## src/rtl/stereo_pkg.sv

```systemverilog
// Shared definitions for the stereo sum/difference gain stage:
// default sizes, derived widths, FSM encoding and saturation bounds.
package stereo_pkg;

  localparam int NBITS_DEF   = 18;
  localparam int K_NBITS_DEF = 4;
  localparam int K_FRAC_DEF  = 3;

  // Width of L+R / L-R: one extra bit so the sum can never overflow.
  function automatic int sum_w(input int nbits);
    return nbits + 1;
  endfunction

  // Width of the gain product: sum width plus the gain word width.
  function automatic int prod_w(input int nbits, input int k_nbits);
    return nbits + k_nbits + 1;
  endfunction

  localparam int SUMW  = sum_w(NBITS_DEF);
  localparam int PRODW = prod_w(NBITS_DEF, K_NBITS_DEF);

  typedef enum logic [1:0] {
    IDLE = 2'd0,
    MUL  = 2'd1,
    SAT  = 2'd2
  } state_e;

  // Largest positive value of an nbits-wide two's complement word.
  function automatic longint sat_max(input int nbits);
    return (longint'(1) << (nbits - 1)) - 1;
  endfunction

  // Most negative value of an nbits-wide two's complement word.
  function automatic longint sat_min(input int nbits);
    return -(longint'(1) << (nbits - 1));
  endfunction

endpackage

```

## src/rtl/shiftadd_mult.sv

```systemverilog
// Sequential signed x unsigned multiplier: one multiplier bit per cycle,
// LSB first, B_W cycles after a start pulse. p_o holds the finished
// product from the cycle after done_o until the next start.
module shiftadd_mult #(
  parameter int A_W = 19,
  parameter int B_W = 4,
  parameter int P_W = 23
) (
  input  logic                  clock,
  input  logic                  reset,
  input  logic                  start_i,
  input  logic signed [A_W-1:0] a_i,
  input  logic        [B_W-1:0] b_i,
  output logic                  busy_o,
  output logic                  done_o,
  output logic signed [P_W-1:0] p_o
);

  localparam int CW = (B_W > 1) ? $clog2(B_W) : 1;
  localparam logic [CW-1:0] LAST = CW'(B_W - 1);

  logic signed [P_W-1:0] mcand_q, mcand_d;
  logic signed [P_W-1:0] acc_q,   acc_d;
  logic        [B_W-1:0] mplier_q, mplier_d;
  logic        [CW-1:0]  cnt_q,   cnt_d;
  logic                  busy_q,  busy_d;

  // Load operands on start, then add the shifted multiplicand per set bit.
  always_comb begin
    // NOTE: every next-state signal takes its current value first, so no
    // path through this block leaves it unassigned and no latch is inferred.
    mcand_d  = mcand_q;
    acc_d    = acc_q;
    mplier_d = mplier_q;
    cnt_d    = cnt_q;
    busy_d   = busy_q;
    if (start_i) begin
      mcand_d  = P_W'(a_i);
      acc_d    = '0;
      mplier_d = b_i;
      cnt_d    = '0;
      busy_d   = 1'b1;
    end else if (busy_q) begin
      if (mplier_q[0]) acc_d = acc_q + mcand_q;
      mcand_d  = mcand_q <<< 1;
      mplier_d = mplier_q >> 1;
      cnt_d    = cnt_q + 1'b1;
      if (cnt_q == LAST) busy_d = 1'b0;
    end
  end

  // Datapath and control registers.
  always_ff @(posedge clock or posedge reset) begin
    // NOTE: registers are updated with non-blocking assignments so every
    // flop samples the pre-edge values, independent of statement order.
    if (reset) begin
      mcand_q  <= '0;
      acc_q    <= '0;
      mplier_q <= '0;
      cnt_q    <= '0;
      busy_q   <= 1'b0;
    end else begin
      mcand_q  <= mcand_d;
      acc_q    <= acc_d;
      mplier_q <= mplier_d;
      cnt_q    <= cnt_d;
      busy_q   <= busy_d;
    end
  end

  assign busy_o = busy_q;
  assign done_o = busy_q && (cnt_q == LAST);
  assign p_o    = acc_q;

endmodule

```

## src/rtl/stereo_matrix_gain.sv

```systemverilog
// Stereo matrix gain stage: per sample strobe forms L+R and L-R, scales
// each by an unsigned fixed-point gain (unity = 2^K_FRAC on (L+R)/2),
// saturates to NBITS and presents the pair with a one-cycle valid pulse.
module stereo_matrix_gain
  import stereo_pkg::*;
#(
  parameter int NBITS   = NBITS_DEF,
  parameter int K_NBITS = K_NBITS_DEF,
  parameter int K_FRAC  = K_FRAC_DEF
) (
  input  logic                    clock,
  input  logic                    reset,
  input  logic                    enableclk,
  input  logic signed [NBITS-1:0] LEFTin,
  input  logic signed [NBITS-1:0] RIGHTin,
  input  logic      [K_NBITS-1:0] Ks,
  input  logic      [K_NBITS-1:0] Kd,
  input  logic                    mono,
  input  logic                    clr_overrun,
  output logic signed [NBITS-1:0] SUMout,
  output logic signed [NBITS-1:0] DIFout,
  output logic                    valid_out,
  output logic                    clip_sum,
  output logic                    clip_dif,
  output logic                    busy,
  output logic                    overrun
);

  localparam int SW = sum_w(NBITS);
  localparam int PW = prod_w(NBITS, K_NBITS);

  localparam logic signed [PW-1:0]    Y_MAX   = PW'(sat_max(NBITS));
  localparam logic signed [PW-1:0]    Y_MIN   = PW'(sat_min(NBITS));
  localparam logic signed [NBITS-1:0] OUT_MAX = NBITS'(sat_max(NBITS));
  localparam logic signed [NBITS-1:0] OUT_MIN = NBITS'(sat_min(NBITS));

  state_e state_q, state_d;

  logic signed [NBITS-1:0] sum_q, sum_d, dif_q, dif_d;
  logic                    clip_s_q, clip_s_d, clip_d_q, clip_d_d;
  logic                    valid_q, valid_d, overrun_q, overrun_d;

  logic signed [SW-1:0] s_in, d_in;
  logic signed [PW-1:0] p_s, p_d, y_s, y_d;
  logic                 s_busy, d_busy, s_done, d_done, start;

  // Sum/difference of the live inputs; captured by the multipliers on start.
  always_comb begin
    s_in = SW'(LEFTin) + SW'(RIGHTin);
    d_in = mono ? '0 : SW'(LEFTin) - SW'(RIGHTin);
  end

  assign start = (state_q == IDLE) && enableclk && !s_busy && !d_busy;

  shiftadd_mult #(.A_W(SW), .B_W(K_NBITS), .P_W(PW)) u_mult_sum (
    .clock   (clock),
    .reset   (reset),
    .start_i (start),
    .a_i     (s_in),
    .b_i     (Ks),
    .busy_o  (s_busy),
    .done_o  (s_done),
    .p_o     (p_s)
  );

  shiftadd_mult #(.A_W(SW), .B_W(K_NBITS), .P_W(PW)) u_mult_dif (
    .clock   (clock),
    .reset   (reset),
    .start_i (start),
    .a_i     (d_in),
    .b_i     (Kd),
    .busy_o  (d_busy),
    .done_o  (d_done),
    .p_o     (p_d)
  );

  // Remove the gain fraction and the implicit /2; >>> floors toward -inf.
  assign y_s = p_s >>> (K_FRAC + 1);
  assign y_d = p_d >>> (K_FRAC + 1);

  // Next state, output capture with saturation, and the sticky overrun flag.
  always_comb begin
    state_d   = state_q;
    sum_d     = sum_q;
    dif_d     = dif_q;
    clip_s_d  = clip_s_q;
    clip_d_d  = clip_d_q;
    valid_d   = 1'b0;
    overrun_d = overrun_q;

    unique case (state_q)
      IDLE: if (start) state_d = MUL;
      MUL:  if (s_done && d_done) state_d = SAT;
      SAT: begin
        state_d = IDLE;
        valid_d = 1'b1;
        if (y_s > Y_MAX) begin
          sum_d = OUT_MAX; clip_s_d = 1'b1;
        end else if (y_s < Y_MIN) begin
          sum_d = OUT_MIN; clip_s_d = 1'b1;
        end else begin
          sum_d = y_s[NBITS-1:0]; clip_s_d = 1'b0;
        end
        if (y_d > Y_MAX) begin
          dif_d = OUT_MAX; clip_d_d = 1'b1;
        end else if (y_d < Y_MIN) begin
          dif_d = OUT_MIN; clip_d_d = 1'b1;
        end else begin
          dif_d = y_d[NBITS-1:0]; clip_d_d = 1'b0;
        end
      end
      default: state_d = IDLE;
    endcase

    // A strobe during a busy cycle beats a simultaneous clear.
    if (enableclk && (state_q != IDLE)) overrun_d = 1'b1;
    else if (clr_overrun)               overrun_d = 1'b0;
  end

  // State and output registers.
  always_ff @(posedge clock or posedge reset) begin
    if (reset) begin
      state_q   <= IDLE;
      sum_q     <= '0;
      dif_q     <= '0;
      clip_s_q  <= 1'b0;
      clip_d_q  <= 1'b0;
      valid_q   <= 1'b0;
      overrun_q <= 1'b0;
    end else begin
      state_q   <= state_d;
      sum_q     <= sum_d;
      dif_q     <= dif_d;
      clip_s_q  <= clip_s_d;
      clip_d_q  <= clip_d_d;
      valid_q   <= valid_d;
      overrun_q <= overrun_d;
    end
  end

  assign SUMout    = sum_q;
  assign DIFout    = dif_q;
  assign clip_sum  = clip_s_q;
  assign clip_dif  = clip_d_q;
  assign valid_out = valid_q;
  assign overrun   = overrun_q;
  assign busy      = (state_q != IDLE);

endmodule

```

## config.mk

```make
export PLATFORM = ihp-sg13g2
export DESIGN_NAME = stereo_matrix_gain
export DESIGN_NICKNAME = d
export VERILOG_FILES = /design/src/rtl/stereo_pkg.sv /design/src/rtl/shiftadd_mult.sv /design/src/rtl/stereo_matrix_gain.sv
export SDC_FILE = /design/constraint.sdc
export NUM_CORES = 1
export LEC_CHECK = 0
export BUFFER_PORTS_ARGS = -buffer_cell sg13g2_buf_1
export CAP_MARGIN = 10
export CORE_MARGIN = 30
export CORE_UTILIZATION = 35
export CTS_BUF_LIST = sg13g2_buf_8
export DETAILED_ROUTE_END_ITERATION = 6
export HOLD_SLACK_MARGIN = 0.02
export SETUP_SLACK_MARGIN = 0.2
export SYNTH_ARGS = -nofsm -noshare
export SYNTH_HDL_FRONTEND = slang
export SYNTH_HIERARCHICAL = 1
export SYNTH_SLANG_ARGS = --single-unit
```

## constraint.sdc

```tcl
create_clock -name clock -period 6.25 [get_ports clock]
set_clock_uncertainty 0.1 [all_clocks]
set_input_delay 0.625 -clock clock [delete_from_list [all_inputs] [get_ports clock]]
set_output_delay 0.625 -clock clock [all_outputs]
set_load 0.01 [all_outputs]
```

## ihp-sg13g2_excerpts/config.mk

```make
# From ihp-sg13g2/config.mk (excerpt)
# The design's config.mk overrides what is set with ?=.
export DONT_USE_CELLS += \
sg13g2_lgcp_1 \
sg13g2_sighold \
sg13g2_slgcp_1 \
sg13g2_dfrbp_2
export IO_PLACER_V ?= Metal2
export IO_PLACER_H ?= Metal3
export CORE_MARGIN ?= 17.5
export PLACE_DENSITY ?= 0.65
export MIN_ROUTING_LAYER    ?= Metal2
export MAX_ROUTING_LAYER    ?= Metal5
```

## ihp-sg13g2_excerpts/tech.lef

```lef
# From ihp-sg13g2/lef/sg13g2_tech.lef (excerpt)
LAYER Metal2
  TYPE ROUTING ;
  DIRECTION VERTICAL ;
  PITCH 0.48 ;
  WIDTH 0.20 ;
END Metal2
LAYER Metal3
  TYPE ROUTING ;
  DIRECTION HORIZONTAL ;
  PITCH 0.42 ;
  WIDTH 0.20 ;
END Metal3
LAYER Metal4
  TYPE ROUTING ;
  DIRECTION VERTICAL ;
  PITCH 0.48 ;
  WIDTH 0.20 ;
END Metal4
LAYER Metal5
  TYPE ROUTING ;
  DIRECTION HORIZONTAL ;
  PITCH 0.42 ;
  WIDTH 0.20 ;
END Metal5
# From ihp-sg13g2/lef/sg13g2_stdcell.lef (excerpt)
SITE CoreSite
  CLASS CORE ;
  SIZE 0.48 BY 3.78 ;
END CoreSite
```

## ihp-sg13g2_excerpts/setRC.tcl

```tcl
# From ihp-sg13g2/setRC.tcl (excerpt)
# kohm/um and pF/um, for estimates until the routed wires are extracted.
set_layer_rc -layer Metal2 -resistance 2.53519E-03 -capacitance 1.69121E-04
set_layer_rc -layer Metal3 -resistance 1.54329E-03 -capacitance 1.82832E-04
set_layer_rc -layer Metal4 -resistance 6.31424E-04 -capacitance 1.66454E-04
set_layer_rc -layer Metal5 -resistance 6.84051E-04 -capacitance 8.57431E-05
set_wire_rc -signal -resistance 2.07259E-03 -capacitance 1.73072E-04
set_wire_rc -clock -resistance 2.48603E-03 -capacitance 1.44812E-04
```

## ihp-sg13g2_excerpts/cells.lib

```liberty
/* Excerpt of the cell library that the flow read, with its values unchanged. It holds, for a
   selection of cell families, the type with the most instances after synthesis of the first run.
   Some cells of the worst setup path after layout of the first run are included. Some of that
   path's arcs have their delay table, in full. Where several tables fit an arc's edges, the slowest
   sets its delay; tables that set no delay on this path are left out. Other cells, attributes and
   tables are omitted. */
/* ihp-sg13g2/lib/sg13g2_stdcell_typ_1p20V_25C.lib */
library (sg13g2_stdcell_typ_1p20V_25C) {
  delay_model : table_lookup;
  capacitive_load_unit (1,pf);
  leakage_power_unit : "1pW";
  time_unit : "1ns";
  voltage_unit : "1V";
  nom_temperature : 25;
  nom_voltage : 1.2;
  operating_conditions (sg13g2_stdcell_typ_1p20V_25C) {
    process : 1;
    temperature : 25;
    voltage : 1.2;
  }
  lu_table_template (TIMING_DELAY_7x7ds1) {
    variable_1 : input_net_transition;
    variable_2 : total_output_net_capacitance;
  }
  cell (sg13g2_a21oi_1) {
    area : 9.072;
    cell_leakage_power : 114.477;
    pin (Y) {
      direction : "output";
      function : "!((A1*A2)+B1)";
      max_capacitance : 0.3;
    }
    pin (A1) {
      direction : "input";
      capacitance : 0.00301392;
      rise_capacitance : 0.00298592;
      fall_capacitance : 0.00304192;
    }
    pin (A2) {
      direction : "input";
      capacitance : 0.00304949;
      rise_capacitance : 0.00309582;
      fall_capacitance : 0.00300316;
    }
    pin (B1) {
      direction : "input";
      capacitance : 0.00287829;
      rise_capacitance : 0.0029488;
      fall_capacitance : 0.00280779;
    }
  }
  cell (sg13g2_a221oi_1) {
    area : 14.5152;
    pin (Y) {
      direction : "output";
      function : "!((A1*A2)+(B1*B2)+C1)";
      max_capacitance : 0.3;
      timing () {
        related_pin : "C1";
        timing_sense : negative_unate;
        timing_type : combinational;
        when : "(!A1 * !A2 * B1 * !B2)";
        cell_rise (TIMING_DELAY_7x7ds1) {
          index_1 ("0.0186, 0.0966, 0.174, 0.3294, 0.6408, 1.263, 2.5074");
          index_2 ("0.001, 0.0234, 0.039, 0.0648, 0.108, 0.18, 0.3");
          values ( \
            "0.0608354, 0.227885, 0.341697, 0.529318, 0.843513, 1.36626, 2.23792", \
            "0.0892334, 0.26018, 0.37449, 0.563122, 0.87719, 1.40026, 2.27207", \
            "0.109292, 0.292247, 0.406441, 0.594483, 0.909389, 1.43285, 2.30499", \
            "0.137198, 0.353747, 0.473468, 0.66322, 0.977477, 1.50082, 2.3732", \
            "0.175883, 0.451569, 0.591102, 0.796462, 1.11776, 1.64131, 2.51338", \
            "0.228116, 0.588272, 0.763505, 1.01112, 1.37087, 1.91693, 2.78838", \
            "0.29925, 0.771963, 1.00366, 1.3207, 1.76815, 2.39893, 3.33436" \
          );
        }
      }
    }
    pin (A1) {
      direction : "input";
      capacitance : 0.00296655;
      rise_capacitance : 0.00294125;
      fall_capacitance : 0.00299185;
    }
    pin (A2) {
      direction : "input";
      capacitance : 0.00300247;
      rise_capacitance : 0.00305076;
      fall_capacitance : 0.00295419;
    }
    pin (B1) {
      direction : "input";
      capacitance : 0.00292453;
      rise_capacitance : 0.00291621;
      fall_capacitance : 0.00293285;
    }
    pin (B2) {
      direction : "input";
      capacitance : 0.00302059;
      rise_capacitance : 0.00308525;
      fall_capacitance : 0.00295594;
    }
    pin (C1) {
      direction : "input";
      capacitance : 0.0028559;
      rise_capacitance : 0.00293337;
      fall_capacitance : 0.00277843;
    }
  }
  cell (sg13g2_dfrbpq_1) {
    area : 48.9888;
    cell_leakage_power : 510.516;
    pin (Q) {
      direction : "output";
      function : "IQ";
      max_capacitance : 0.3;
    }
    pin (CLK) {
      direction : "input";
      capacitance : 0.00276968;
      rise_capacitance : 0.00296935;
      fall_capacitance : 0.00253673;
    }
    pin (D) {
      direction : "input";
      capacitance : 0.00141962;
      rise_capacitance : 0.00140953;
      fall_capacitance : 0.00142972;
    }
    pin (RESET_B) {
      direction : "input";
      capacitance : 0.00508666;
      rise_capacitance : 0.00509659;
      fall_capacitance : 0.00507838;
    }
    ff (IQ,IQN) {
      clear : "RESET_B'";
      clocked_on : "CLK";
      next_state : "D";
    }
  }
  cell (sg13g2_nand2_1) {
    area : 7.2576;
    cell_leakage_power : 81.2456;
    pin (Y) {
      direction : "output";
      function : "!(A*B)";
      max_capacitance : 0.3;
    }
    pin (A) {
      direction : "input";
      capacitance : 0.00288593;
      rise_capacitance : 0.00292764;
      fall_capacitance : 0.00284422;
    }
    pin (B) {
      direction : "input";
      capacitance : 0.00297812;
      rise_capacitance : 0.00309603;
      fall_capacitance : 0.0028602;
    }
  }
  cell (sg13g2_nand3_1) {
    area : 9.072;
    pin (Y) {
      direction : "output";
      function : "!(A*B*C)";
      max_capacitance : 0.3;
      timing () {
        related_pin : "A";
        timing_sense : negative_unate;
        timing_type : combinational;
        cell_rise (TIMING_DELAY_7x7ds1) {
          index_1 ("0.0186, 0.0966, 0.174, 0.3294, 0.6408, 1.263, 2.5074");
          index_2 ("0.001, 0.0234, 0.039, 0.0648, 0.108, 0.18, 0.3");
          values ( \
            "0.0256186, 0.0893872, 0.132626, 0.204086, 0.323584, 0.523091, 0.854981", \
            "0.0492942, 0.132368, 0.176997, 0.248766, 0.368561, 0.568178, 0.900278", \
            "0.0610425, 0.166523, 0.216295, 0.290763, 0.410918, 0.610094, 0.942383", \
            "0.0764684, 0.219743, 0.282208, 0.3685, 0.496372, 0.6983, 1.03041", \
            "0.093772, 0.296743, 0.380926, 0.493789, 0.64748, 0.868578, 1.20932", \
            "0.109851, 0.394886, 0.516224, 0.669968, 0.874703, 1.14801, 1.53438", \
            "0.116703, 0.512206, 0.685813, 0.909425, 1.19502, 1.56868, 2.06045" \
          );
        }
      }
    }
    pin (A) {
      direction : "input";
      capacitance : 0.00287977;
      rise_capacitance : 0.00291574;
      fall_capacitance : 0.0028438;
    }
    pin (B) {
      direction : "input";
      capacitance : 0.00300949;
      rise_capacitance : 0.00311491;
      fall_capacitance : 0.00290407;
    }
    pin (C) {
      direction : "input";
      capacitance : 0.00297917;
      rise_capacitance : 0.00310025;
      fall_capacitance : 0.00285809;
    }
  }
  cell (sg13g2_nor2_1) {
    area : 7.2576;
    cell_leakage_power : 82.9235;
    pin (Y) {
      direction : "output";
      function : "!(A+B)";
      max_capacitance : 0.3;
    }
    pin (A) {
      direction : "input";
      capacitance : 0.00304068;
      rise_capacitance : 0.00301218;
      fall_capacitance : 0.00306918;
    }
    pin (B) {
      direction : "input";
      capacitance : 0.00291906;
      rise_capacitance : 0.00299277;
      fall_capacitance : 0.00284534;
    }
  }
  cell (sg13g2_o21ai_1) {
    area : 9.072;
    cell_leakage_power : 126.64;
    pin (Y) {
      direction : "output";
      function : "!((A1+A2)*B1)";
      max_capacitance : 0.3;
    }
    pin (A1) {
      direction : "input";
      capacitance : 0.00337155;
      rise_capacitance : 0.00346418;
      fall_capacitance : 0.00327892;
    }
    pin (A2) {
      direction : "input";
      capacitance : 0.0033406;
      rise_capacitance : 0.00352754;
      fall_capacitance : 0.00315366;
    }
    pin (B1) {
      direction : "input";
      capacitance : 0.00320963;
      rise_capacitance : 0.00329962;
      fall_capacitance : 0.00311964;
    }
  }
  cell (sg13g2_or4_1) {
    area : 14.5152;
    pin (X) {
      direction : "output";
      function : "(A+B+C+D)";
      max_capacitance : 0.3;
      timing () {
        related_pin : "A";
        timing_sense : positive_unate;
        timing_type : combinational;
        cell_fall (TIMING_DELAY_7x7ds1) {
          index_1 ("0.0186, 0.0966, 0.174, 0.3294, 0.6408, 1.263, 2.5074");
          index_2 ("0.001, 0.0234, 0.039, 0.0648, 0.108, 0.18, 0.3");
          values ( \
            "0.186325, 0.273292, 0.314355, 0.376627, 0.47518, 0.635858, 0.90263", \
            "0.21251, 0.299456, 0.341238, 0.403, 0.501472, 0.662333, 0.928837", \
            "0.231399, 0.318971, 0.360401, 0.422785, 0.520952, 0.681753, 0.948369", \
            "0.259576, 0.349301, 0.391453, 0.454151, 0.552887, 0.713769, 0.980452", \
            "0.297874, 0.392412, 0.436033, 0.500334, 0.599201, 0.760749, 1.0277", \
            "0.342544, 0.448359, 0.494647, 0.560988, 0.661532, 0.823234, 1.09098", \
            "0.390952, 0.517973, 0.570618, 0.642783, 0.748923, 0.912335, 1.18113" \
          );
        }
      }
    }
    pin (A) {
      direction : "input";
      capacitance : 0.00258785;
      rise_capacitance : 0.00260102;
      fall_capacitance : 0.00257468;
    }
    pin (B) {
      direction : "input";
      capacitance : 0.00249715;
      rise_capacitance : 0.00253225;
      fall_capacitance : 0.00246206;
    }
    pin (C) {
      direction : "input";
      capacitance : 0.00246439;
      rise_capacitance : 0.00251537;
      fall_capacitance : 0.00241342;
    }
    pin (D) {
      direction : "input";
      capacitance : 0.00238229;
      rise_capacitance : 0.00248657;
      fall_capacitance : 0.00227801;
    }
  }
}
```

## The excerpt's cells in the synthesized netlist of the first run

Cells by type:

| library cell | number | area of all instances (µm²) |
|---|---|---|
| nand2_1 | 222 | 1611.2 |
| o21ai_1 | 190 | 1723.7 |
| nor2_1 | 151 | 1095.9 |
| dfrbpq_1 | 148 | 7250.3 |
| a21oi_1 | 98 | 889.1 |
| nand3_1 | 33 | 299.4 |
| a221oi_1 | 30 | 435.5 |
| or4_1 | 4 | 58.1 |
| other types (27) | 564 | 5932.4 |
| total | 1440 | 19295.5 |

## Worst setup path after layout of the first run, arc by arc

Extracted parasitics: loads include the wires, and delays are computed at the effective capacitance, not at the whole load.

- Path type: input to register
- Input arrival: 0.6250 ns

Arc by arc:

| library cell | pins | transitions | wire delay to the input (ns) | input transition (ns) | output load (pF) | arc delay (ns) |
|---|---|---|---|---|---|---|
| buf_1 | A -> X | rise -> rise | 0.0000 | 0.0001 | 0.0262 | 0.1150 |
| a21oi_1 | A2 -> Y | rise -> fall | 0.0002 | 0.1127 | 0.0136 | 0.1358 |
| a221oi_1 | A2 -> Y | fall -> rise | 0.0002 | 0.1059 | 0.0185 | 0.3088 |
| a221oi_1 | A2 -> Y | rise -> fall | 0.0002 | 0.2875 | 0.0128 | 0.2062 |
| a21o_1 | B1 -> X | fall -> fall | 0.0002 | 0.1456 | 0.0127 | 0.1718 |
| nand3_1 | A -> Y | fall -> rise | 0.0002 | 0.0565 | 0.0040 | 0.0471 |
| nand3_1 | B -> Y | rise -> fall | 0.0000 | 0.0490 | 0.0266 | 0.2211 |
| o21ai_1 | B1 -> Y | fall -> rise | 0.0006 | 0.2348 | 0.0125 | 0.1397 |
| a22oi_1 | B1 -> Y | rise -> fall | 0.0002 | 0.1538 | 0.0088 | 0.1174 |
| a221oi_1 | C1 -> Y | fall -> rise | 0.0000 | 0.0998 | 0.0229 | 0.2575 |
| a221oi_1 | A2 -> Y | rise -> fall | 0.0004 | 0.3398 | 0.0055 | 0.1766 |
| or4_1 | A -> X | fall -> fall | 0.0000 | 0.1190 | 0.0045 | 0.2316 |
| nor2_1 | B -> Y | fall -> rise | 0.0000 | 0.0460 | 0.0195 | 0.1564 |
| a21oi_1 | B1 -> Y | rise -> fall | 0.0002 | 0.1838 | 0.0026 | 0.0638 |

- Arrival: 2.9762 ns
- Required time: 6.3231 ns
- Setup slack: 3.3468 ns

==> results of run 1 <==
[synth_stat cells, types with 8 or more instances]
cell type / n / share of area (%)
nor2b_1: 44 / 2.1
or3_1: 9 / 0.59
buf_2: 8 / 0.38
inv_1: 72 / 2.0
or2_1: 22 / 1.0
a221oi_1: 30 / 2.3
xor2_1: 29 / 2.2
nand2_1: 222 / 8.4
nand3_1: 33 / 1.6
a22oi_1: 18 / 1.0
a21o_1: 24 / 1.6
xnor2_1: 82 / 6.2
nand2b_1: 38 / 1.8
nand3b_1: 11 / 0.72
nand4_1: 11 / 0.62
dfrbpq_1: 148 / 38
nor2_1: 151 / 5.7
o21ai_1: 190 / 8.9
mux2_1: 17 / 1.6
nor3_1: 27 / 1.3
and3_1: 17 / 1.1
and2_1: 23 / 1.1
a21oi_1: 98 / 4.6
buf_1: 86 / 3.2
[worst register-to-register path, stage delays in order, from the launching register on]
cell	delay, ps
dfrbpq_1	210
a22oi_1	150
or3_1	150
nand4_1	180
a221oi_1	520
a221oi_1	290
nor4_2	210
a221oi_1	200
o21ai_1	130
o21ai_1	80
xnor2_1	120
or3_1	150
a21oi_2	60
[metrics by stage]
step	utilization, %	hold slack (ps)	cells	worst slack [ps]
floorplan	-	172	1440	3570
global placement	36.1	171	1533	3140
detailed placement	36.1	175	1533	3030
CTS	38.3	183	1594	3370
global route	38.3	194	1594	3030
finish	38.3	177	1594	3350
[layout make-up]
| cell class | count | area, sq um |
|---|---|---|
| fillers | 3578 | 33800 |
| multi-input cells | 1118 | 10800 |
| flip-flops and latches | 148 | 7250 |
| repair buffers | 195 | 1420 |
| clock buffers | 49 | 1160 |
| inverters | 72 | 392 |
| clock inverters | 12 | 65.3 |
[sequential cells by signal, indices dropped and copies added, names as in the netlist]
signal / flops
SUMout: 18
clip_sum: 1
u_mult_dif/mcand_q: 23
DIFout: 18
overrun: 1
u_mult_dif/mplier_q: 4
u_mult_sum/busy_o: 1
u_mult_dif/p_o: 23
u_mult_sum/mcand_q: 23
u_mult_sum/mplier_q: 4
u_mult_sum/cnt_q: 2
clip_dif: 1
u_mult_sum/p_o: 23
state_q: 2
u_mult_dif/cnt_q: 2
u_mult_dif/busy_o: 1
valid_out: 1
[layer usage]
layer / vias up / global-route usage [%] / routed length (microns)
Metal3: 206 / 9.50 / 17300
Metal4: 2 / 0.0796 / 1100
Metal1: 5243 / - / -
Metal5: - / 0 / 32
Metal2: 4458 / 14.6 / 20300
[power breakdown]
group          internal, W  switching, W
Clock             0.000579      0.000311
Combinational     0.000488      0.000637
Sequential         0.00169      0.000239
Total              0.00276       0.00119
[cell families (layout without fill, tap and decap cells)]
family	count (synthesis)	after routing	synth area share [%]
AND/OR/NAND/NOR	626	626	27.2
AO/OA/AOI/OAI	364	364	18.7
buffers and inverters	174	328	6.59
flip-flops	148	148	37.6
XOR/XNOR	111	111	8.35
multiplexers	17	17	1.60
[worst max-delay path by stage]
stage	start	slack, ps	endpoint
final	LEFTin[0]	3350	u_mult_sum/mcand_q[21]
after detailed placement	LEFTin[1]	3030	u_mult_sum/mcand_q[21]
after global routing	LEFTin[1]	3030	u_mult_sum/mcand_q[21]
after global placement	LEFTin[1]	3140	u_mult_sum/mcand_q[22]
after CTS	LEFTin[0]	3370	u_mult_sum/mcand_q[21]
after floorplan	LEFTin[0]	3570	u_mult_sum/mcand_q[18]
==> impl_metrics.toml, run 1 <==
[floorplan]
rows = 62
coreArea_sq_um = 54900
well_tap_count = 0
die_area_sq_um = 86900
dieWidth_microns = 295
num_io_pins = 90
start_util_pct = 35.2
die_y_microns = 295

[hold_path]
worstHoldPathCells = 2
holdPathEnd = "SUMout[9]"
hold_class = "reg -> reg"
min_from = "SUMout[9]"

[setup_path]
path_buf_inv = 1
critPathMaxFanout = 6
path_class = "in -> reg"
rrSetupSlack_ps = 3580
cp.required_ps = 6320
rr_endpoint = "u_mult_dif/p_o[22]"
r2r_cells = 12
critPathArrivalTime_ps = 2980
endpoint_kind = "flip-flop"
crit_path_start_kind = "primary input"
crit_family = "compound AO/OA/AOI/OAI gates"
reg2reg_from = "u_mult_dif/mcand_q[1]"
cp_cell_sequence = "buf_1 -> a21oi_1 -> a221oi_1 -> a221oi_1 -> a21o_1 -> nand3_1 -> nand3_1 -> o21ai_1 -> a22oi_1 -> a221oi_1 -> a221oi_1 -> or4_1 -> nor2_1 -> a21oi_1"
cpPeakStageDelay_ps = 310
cpMostUsedCell = "a221oi_1"
crit_slowest_cell = "a221oi_1"
cp.depth = 14

[grt]
grt_start_max_net_pins = 17
antenna_found_initial = 0
overflow = 0
grt_usage_pct = 5.91
grt_pass1_vias = 9844
grt_pass1_wl_microns = 61600

[drt]
avgRoutedWirePerCell_microns = 24.3
routed_wl_microns = 38800
vias_per_cell = 6.22
via_count = 9909
dr.pass1.iters = 5
route.detailed.drc = 0
ant_nets = 0
drtIter0Drc = 491

[yosys]
ys.flop_type = "dfrbpq_1"
syn_nets = 1489
netlist_area_sq_um = 19300
synth.ff_latch_count = 148
avgSynthCellArea_sq_um = 13.4
synth_cell_type_count = 35
ys_warn_count = 5
syn_inst = 1440
ys_seq_area_share_pct = 37.6

[run_status]
status = "finished, violations left"
violations = "max-fanout violations"

[cts]
clk_path_buf_depth = 3
cts_sinks = 148
cts_tree = "done"
ctsResizeCount = 0
cts_root_buffer = "buf_8"
hold_buffers = 0
worstSkewPairLatency_ps = 310
clk_pin_slew_ps = 30
cts_buffers = 49
htreeDepth = 5
cts_setup_buffers = 0

[placed_design]
gp_congestion = 0.500
io_buffer_count = 89
placed_cell_area_sq_um = 19800
place_hpwl_microns = 31300

[timing]
fin_setup_tns_ps = 0
drv_fanout = 1
rsz0062_at_grt = "false"
max_slew_margin_pct = 77.2
max_freq_ghz = 0.344
fin_crit_sh_pct = 46.5
layout_min_cycle_time_ps = 2900
setup_violations = 0
tightest_slew_ps = 571
maxSlewViolCount = 0
finalHoldViolCount = 0

[finish]
final_layout_size_suffix_gt1_share_pct = 3.70
nets = 1633
design_area_sq_um = 21100
diodes = 0
syn2layout_area_growth_pct = 9.10
mostFrequentLayoutCell = "nand2_1"
mostFrequentLayoutCells = "nand2_1 (222), buf_1 (195), o21ai_1 (190), nor2_1 (151), dfrbpq_1 (148)"

[pwr]
vdd_drop_max_mv = 6.80
p_leak_nw = 2190
powerDensity_nw_per_um2 = 188
finalPower_w = 0.00395

[run]
drv_cap = 0
(Power assumes the default switching activity.)
==> run 2: changes to the inputs <==
--- a/config.mk
+++ b/config.mk
@@ -5,6 +5,7 @@
 export SDC_FILE = /design/constraint.sdc
 export NUM_CORES = 1
 export LEC_CHECK = 0
+export ABC_AREA = 1
 export BUFFER_PORTS_ARGS = -buffer_cell sg13g2_buf_1
 export CAP_MARGIN = 10
 export CORE_MARGIN = 30
==> constraint.sdc (replaced) <==
create_clock -name clock -period 3.05 [get_ports clock]
set_clock_uncertainty 0.1 [all_clocks]
set_input_delay 0.305 -clock clock [delete_from_list [all_inputs] [get_ports clock]]
set_output_delay 0.305 -clock clock [all_outputs]
set_load 0.01 [all_outputs]
==> run 2 against run 1 <==
Compared with the run above:
- combinational power fell by 83%
- worst hold slack worse by 110 ps
- critical endpoint is now u_mult_dif/p_o[21]
- highest routed layer unchanged
- clock-buffer cell count unchanged
- via count decreased by 17%
- critical path type is now reg -> reg
- sequential power increased by 28%
- clock power is 110% higher
- the run still ends with max-fanout violations unresolved
- non-clock buffer count decreased by 40
- global-route usage fell by 0.13 points
- largest cell class unchanged
==> impl_metrics.toml, run 2 <==
[placed_design]
io_buffer_count = 89
gp_congestion = 0.541
pre_cts_ws_ps = 496
placed_cell_area_sq_um = 17400
place_hpwl_microns = 27200

[hold_path]
holdPathEnd = "u_mult_dif/mplier_q[3]"
hold_class = "in -> reg"
min_from = "Kd[3]"
worstHoldPathCells = 3

[yosys]
synth.ff_latch_count = 148
synth_common_cells = "nand2_1 (257), inv_1 (214), o21ai_1 (177)"
synth_cell_type_count = 28
netlist_area_sq_um = 16600
synth.most_common_cell = "nand2_1"
synthMuxAreaShare_pct = 0.110
synth_compound_area_share_pct = 16.4
synth_top_cell_by_area = "dfrbpq_1"
ys.flop_type = "dfrbpq_1"
yosysTopAreaCellShare_pct = 43.8
synth.area.top_cells = "dfrbpq_1 (44%), nand2_1 (11%), o21ai_1 (9.7%)"
ys_seq_area_share_pct = 43.8
yosys.area_share.simple_pct = 26.6
syn_nets = 1318
avgSynthCellArea_sq_um = 13.0
synth_xor_area_share_pct = 4.30
syn_inst = 1269
synth_comb_area_leader = "simple AND/OR/NAND/NOR gates"
ys_warn_count = 5

[floorplan]
coreArea_sq_um = 46700
num_io_pins = 90
rows = 57
die_y_microns = 278
dieWidth_microns = 278
die_area_sq_um = 77000
well_tap_count = 0
start_util_pct = 35.4

[setup_path]
cp_cell_sequence = "nand2_2 -> o21ai_1 -> nand2_2 -> nand3_1 -> nand3_1 -> nand2_1 -> nand2b_2 -> nand2b_2 -> nand3_1 -> nand2b_2 -> nand3_1 -> nand2_1 -> nand3_1 -> nand2_1 -> nand3_1 -> nand2_2 -> nand2_2 -> nand2_2 -> nand4_1 -> nand2_1 -> nand2_1 -> nand3_1 -> nand2_1"
path_class = "reg -> reg"
critPathMaxFanout = 5
critPathArrivalTime_ps = 2440
r2r_cells = 23
rrSetupSlack_ps = 690
crit_path_start_kind = "flip-flop"
rr_endpoint = "u_mult_dif/p_o[21]"
endpoint_kind = "flip-flop"
reg2reg_from = "u_mult_dif/mcand_q[0]"
cpMostUsedCell = "nand3_1"
crit_slowest_cell = "dfrbpq_1"
cp.required_ps = 3130
cpPeakStageDelay_ps = 250

[drt]
avgRoutedWirePerCell_microns = 23.1
ant_nets = 0
vias_per_cell = 5.65
routed_wl_microns = 33500
via_count = 8223
route.detailed.drc = 0
dr.pass1.iters = 5
drtIter0Drc = 308

[run_status]
status = "finished, violations left"
violations = "max-fanout violations"

[run]
drv_cap = 0

[grt]
grt_pass1_wl_microns = 52900
grt_pass1_vias = 8406
grt_usage_pct = 5.78
grt_start_max_net_pins = 17
antenna_found_initial = 0
overflow = 0

[finish]
diodes = 0
mostFrequentLayoutCell = "nand2_1"
syn2layout_area_growth_pct = 12.7
nets = 1494
design_area_sq_um = 18700
final_layout_size_suffix_gt1_share_pct = 9.21
fin_util_pct = 39.9
mostFrequentLayoutCells = "nand2_1 (257), inv_1 (226), o21ai_1 (177), buf_1 (154), dfrbpq_1 (148)"

[timing]
finalHoldViolCount = 0
max_slew_margin_pct = 82.1
setup_slack_ps = 694
max_freq_ghz = 0.424
tightest_slew_ps = 449
holdWs_ps = 71.2
maxSlewViolCount = 0
rsz0062_at_grt = "false"
layout_min_cycle_time_ps = 2360
setup_violations = 0
drv_fanout = 1
fin_setup_tns_ps = 0
fin_crit_sh_pct = 77.3

[cts]
htreeDepth = 5
hold_buffers = 0
cts_buffers = 49
clk_path_buf_depth = 3
worstSkewPairLatency_ps = 310
cts_tree = "done"
cts_setup_buffers = 0
cts_sinks = 148
cts_root_buffer = "buf_8"
ctsResizeCount = 0
clk_pin_slew_ps = 30

[pwr]
p_leak_nw = 1830
powerDensity_nw_per_um2 = 241
vdd_drop_max_mv = 4.13
-- run 2: cell count changes in the layout (fill, tap and decap cells not counted), moves of 33 or more --
cell,delta
a21oi_1,-33
buf_1,-41
inv_1,+142
nand2_1,+35
nand2_2,+63
nor2_1,-74
xnor2_1,-41
-- run 2: cell type report --
type | count | area (sq um)
Sequential cell | 148 | 7250
Clock buffer | 49 | 1160
Timing Repair Buffer | 155 | 1130
Fill cell | 3014 | 28100
Clock inverter | 12 | 65.3
Multi-Input combinational cell | 870 | 7850
Inverter | 221 | 1220
-- run 2: worst max-delay path by stage --
stage / from / endpoint / slack [ps] / cells after the start
after floorplan: LEFTin[0] / u_mult_sum/mcand_q[18] / 870 / 31
after detailed placement: RIGHTin[1] / u_mult_sum/mcand_q[19] / 500 / 32
after CTS: u_mult_dif/mcand_q[0] / u_mult_dif/p_o[21] / 720 / 23
after global routing: u_mult_dif/mcand_q[0] / u_mult_dif/p_o[21] / 430 / 23
after global placement: RIGHTin[1] / u_mult_sum/mcand_q[22] / 540 / 32
final: u_mult_dif/mcand_q[0] / u_mult_dif/p_o[21] / 690 / 23
-- run 2: critical path, delay by kind of cell (launching register included) --
kind / cells / cell delay [ps]
compound gates: 1 / 160
flops: 1 / 250
simple gates: 22 / 1710
-- run 2: report_power, final --
group | switching, W | internal [W] | total [W]
sequential | 0.000000215 | 0.00248 | 0.00248
clock | 0.000641 | 0.00119 | 0.00183
combinational | 0.000127 | 0.0000704 | 0.000197
total | 0.000767 | 0.00374 | 0.00451
-- run 2: through the flow --
| step | total power (W) | cells |
|---|---|---|
| 2_1_floorplan | 0.00264 | 1269 |
| 3_3_place_gp | 0.00270 | 1394 |
| 3_5_place_dp | 0.00270 | 1394 |
| 4_1_cts | 0.00453 | 1455 |
| 5_1_grt | 0.00465 | 1455 |
| 6_report | 0.00451 | 1455 |
-- run 2: layer usage --
layer   vias up  GRT usage (%)  wire (microns)
Metal5        -              0              11
Metal4        3              0             565
Metal1     4526              -               -
Metal2     3573           13.0           16600
Metal3      121           10.4           16300
-- run 2: kinds of logic after synthesis --
group                  count (synthesis)
AND/OR/NAND/NOR                      532
AO/OA/AOI/OAI                        288
buffers and inverters                251
flip-flops                           148
XOR/XNOR                              49
multiplexers                           1
==> run 3: changes to the inputs <==
--- a/config.mk
+++ b/config.mk
@@ -5,7 +5,7 @@
 export SDC_FILE = /design/constraint.sdc
 export NUM_CORES = 1
 export LEC_CHECK = 0
-export ABC_AREA = 1
+export ABC_AREA = 0
 export BUFFER_PORTS_ARGS = -buffer_cell sg13g2_buf_1
 export CAP_MARGIN = 10
 export CORE_MARGIN = 30
==> constraint.sdc (replaced) <==
create_clock -name clock -period 2.2 [get_ports clock]
set_clock_uncertainty 0.1 [all_clocks]
set_input_delay 0.22 -clock clock [delete_from_list [all_inputs] [get_ports clock]]
set_output_delay 0.22 -clock clock [all_outputs]
set_load 0.01 [all_outputs]
==> run 3 against run 2 <==
Compared with the run above:
- the run ends with max-fanout violations, negative setup slack unresolved
- power rose to 2.6 times the previous value
- final cell count rose by 23%
- clock-buffer cell count did not move
- fmax rose by 0.54%
- combinational power rose to 20 times the previous value
- design area rose by 24%
- first-iteration DRC count rose by 69%
- register-to-register slack got worse by 840 ps
- setup slack got worse by 840 ps
- die area rose by 13%
- largest power group unchanged
==> impl_metrics.toml, run 3 (synthesis results as in run 1) <==
[pwr]
vdd_drop_max_mv = 12.7
powerDensity_nw_per_um2 = 509
finalPower_w = 0.0118
p_leak_nw = 2090

[timing]
setup_violations = 6
layout_min_cycle_time_ps = 2340
max_slew_margin_pct = 88.7
max_freq_ghz = 0.427
setup_slack_ps = -144
drv_fanout = 1
fin_setup_tns_ps = -457
fin_crit_sh_pct = 107
tightest_slew_ps = 282
maxSlewViolCount = 0
rsz0062_at_grt = "true"
finalHoldViolCount = 0

[placed_design]
dp_cells = 1615
place_hpwl_microns = 32400
gp_congestion = 0.503
io_buffer_count = 89
placed_cell_area_sq_um = 20500

[floorplan]
coreArea_sq_um = 54900
start_util_pct = 35.2
num_io_pins = 90
dieWidth_microns = 295
die_area_sq_um = 86900
rows = 62
well_tap_count = 0
die_y_microns = 295

[grt]
antenna_found_initial = 0
grt_pass1_vias = 10300
overflow = 0
grt_start_max_net_pins = 17
grt_pass1_wl_microns = 65600
grt_usage_pct = 6.31

[setup_path]
cp.required_ps = 2280
crit_path_start_kind = "flip-flop"
path_class = "reg -> reg"
critPathArrivalTime_ps = 2420
endpoint_kind = "flip-flop"
critPathMaxFanout = 4

[drt]
drtIter0Drc = 520
routed_wl_microns = 42300
wl_metal4_microns = 1930
dr.pass1.iters = 4
ant_nets = 0
wl_metal2_microns = 22700
route.metal3.wl_microns = 17700
via_count = 10900
route.detailed.drc = 0
vias_per_cell = 6.07
avgRoutedWirePerCell_microns = 23.6

[run_status]
violations = "max-fanout violations, negative setup slack"
status = "finished, violations left"

[cts]
worstSkewPairLatency_ps = 310
cts_buffers = 49
htreeDepth = 5
cts_root_buffer = "buf_8"
clk_pin_slew_ps = 20
cts_sinks = 148
clk_path_buf_depth = 3
cts_tree = "done"

[hold_path]
hold_class = "in -> reg"

[finish]
diodes = 0
mostFrequentLayoutCell = "buf_1"
fin_util_pct = 42.2
mostFrequentLayoutCells = "buf_1 (341), nand2_1 (211), o21ai_1 (190), dfrbpq_1 (144), nor2_1 (143)"
nets = 1829
final_layout_size_suffix_gt1_share_pct = 8.94
design_area_sq_um = 23200
fin_cells = 1790
syn2layout_area_growth_pct = 20.1

[run]
drv_cap = 0
==> run 3: cell types whose count changed in the layout (fill, tap and decap cells not counted), moves of 41 or more <==
| cell | delta |
|---|---|
| buf_1 | +187 |
| inv_1 | -143 |
| nand2_1 | -46 |
| nand2_2 | -52 |
| nor2_1 | +66 |
| xnor2_1 | +41 |
==> run 3: metrics by stage <==
stage	hold slack [ps]	setup WS, ps
2_1_floorplan	172	-47.9
3_3_place_gp	169	-68.3
3_5_place_dp	176	-184
4_1_cts	113	2.10
5_1_grt	123	-314
6_report	115	-144
==> run 3: cell type report <==
cell class	instances	area, sq um
Timing Repair Buffer	391	3230
Fill cell	3455	31700
Inverter	72	394
Sequential cell	148	7260
Multi-Input combinational cell	1118	11100
Clock inverter	12	65.3
Clock buffer	49	1160
==> run 3: routing by layer <==
layer	global-route usage, %	vias to the layer above	part of all wire [%]
Metal3	9.59	320	42
Metal1	-	5646	-
Metal2	16.1	4898	54
Metal4	0.264	0	4.6
Metal5	0	-	0
==> run 3: worst paths after layout <==
kind	from	end	slack, ps	cells past startpoint
setup / recovery	u_mult_sum/mcand_q[1]	u_mult_sum/p_o[2]	-140	26
hold / removal	mono	u_mult_dif/mcand_q[3]	120	4
setup reg to reg	u_mult_sum/mcand_q[1]	u_mult_sum/p_o[2]	-140	26
hold reg to reg	SUMout[14]	SUMout[14]	180	2
max in group asynchronous	reset	u_mult_sum/mcand_q[1]	1240	4
min in group asynchronous	reset	u_mult_dif/p_o[22]	210	2
==> run 3: what timing repair did <==
item	in CTS	in global routing
gates cloned	0	0
endpoints found under the setup margin	27	47
pin swaps	40	67
hold endpoints to repair	9	0
setup buffers	70	34
hold buffers	10	0
gates resized for setup	26	75
==> run 3: power by group <==
group / switching (W) / internal, W
Sequential: 0.000607 / 0.00481
Combinational: 0.00212 / 0.00175
Clock: 0.000867 / 0.00164
Total: 0.00359 / 0.00821
==> run 3: worst max-delay path, cell delays in order, from the launching register on <==
cell      delay, ps
dfrbpq_2        190
or2_1           120
buf_1            70
buf_1            70
buf_1            70
buf_1            70
buf_1            60
buf_1            60
buf_1            60
buf_1            60
buf_2            70
buf_1            70
buf_1            70
buf_1            60
buf_1            60
buf_1            60
buf_1            70
buf_2            80
buf_8            70
buf_8            70
buf_1            60
buf_1            70
a21o_1          130
xnor2_1         110
nor2_2           80
xnor2_1         110
nor2_1           50
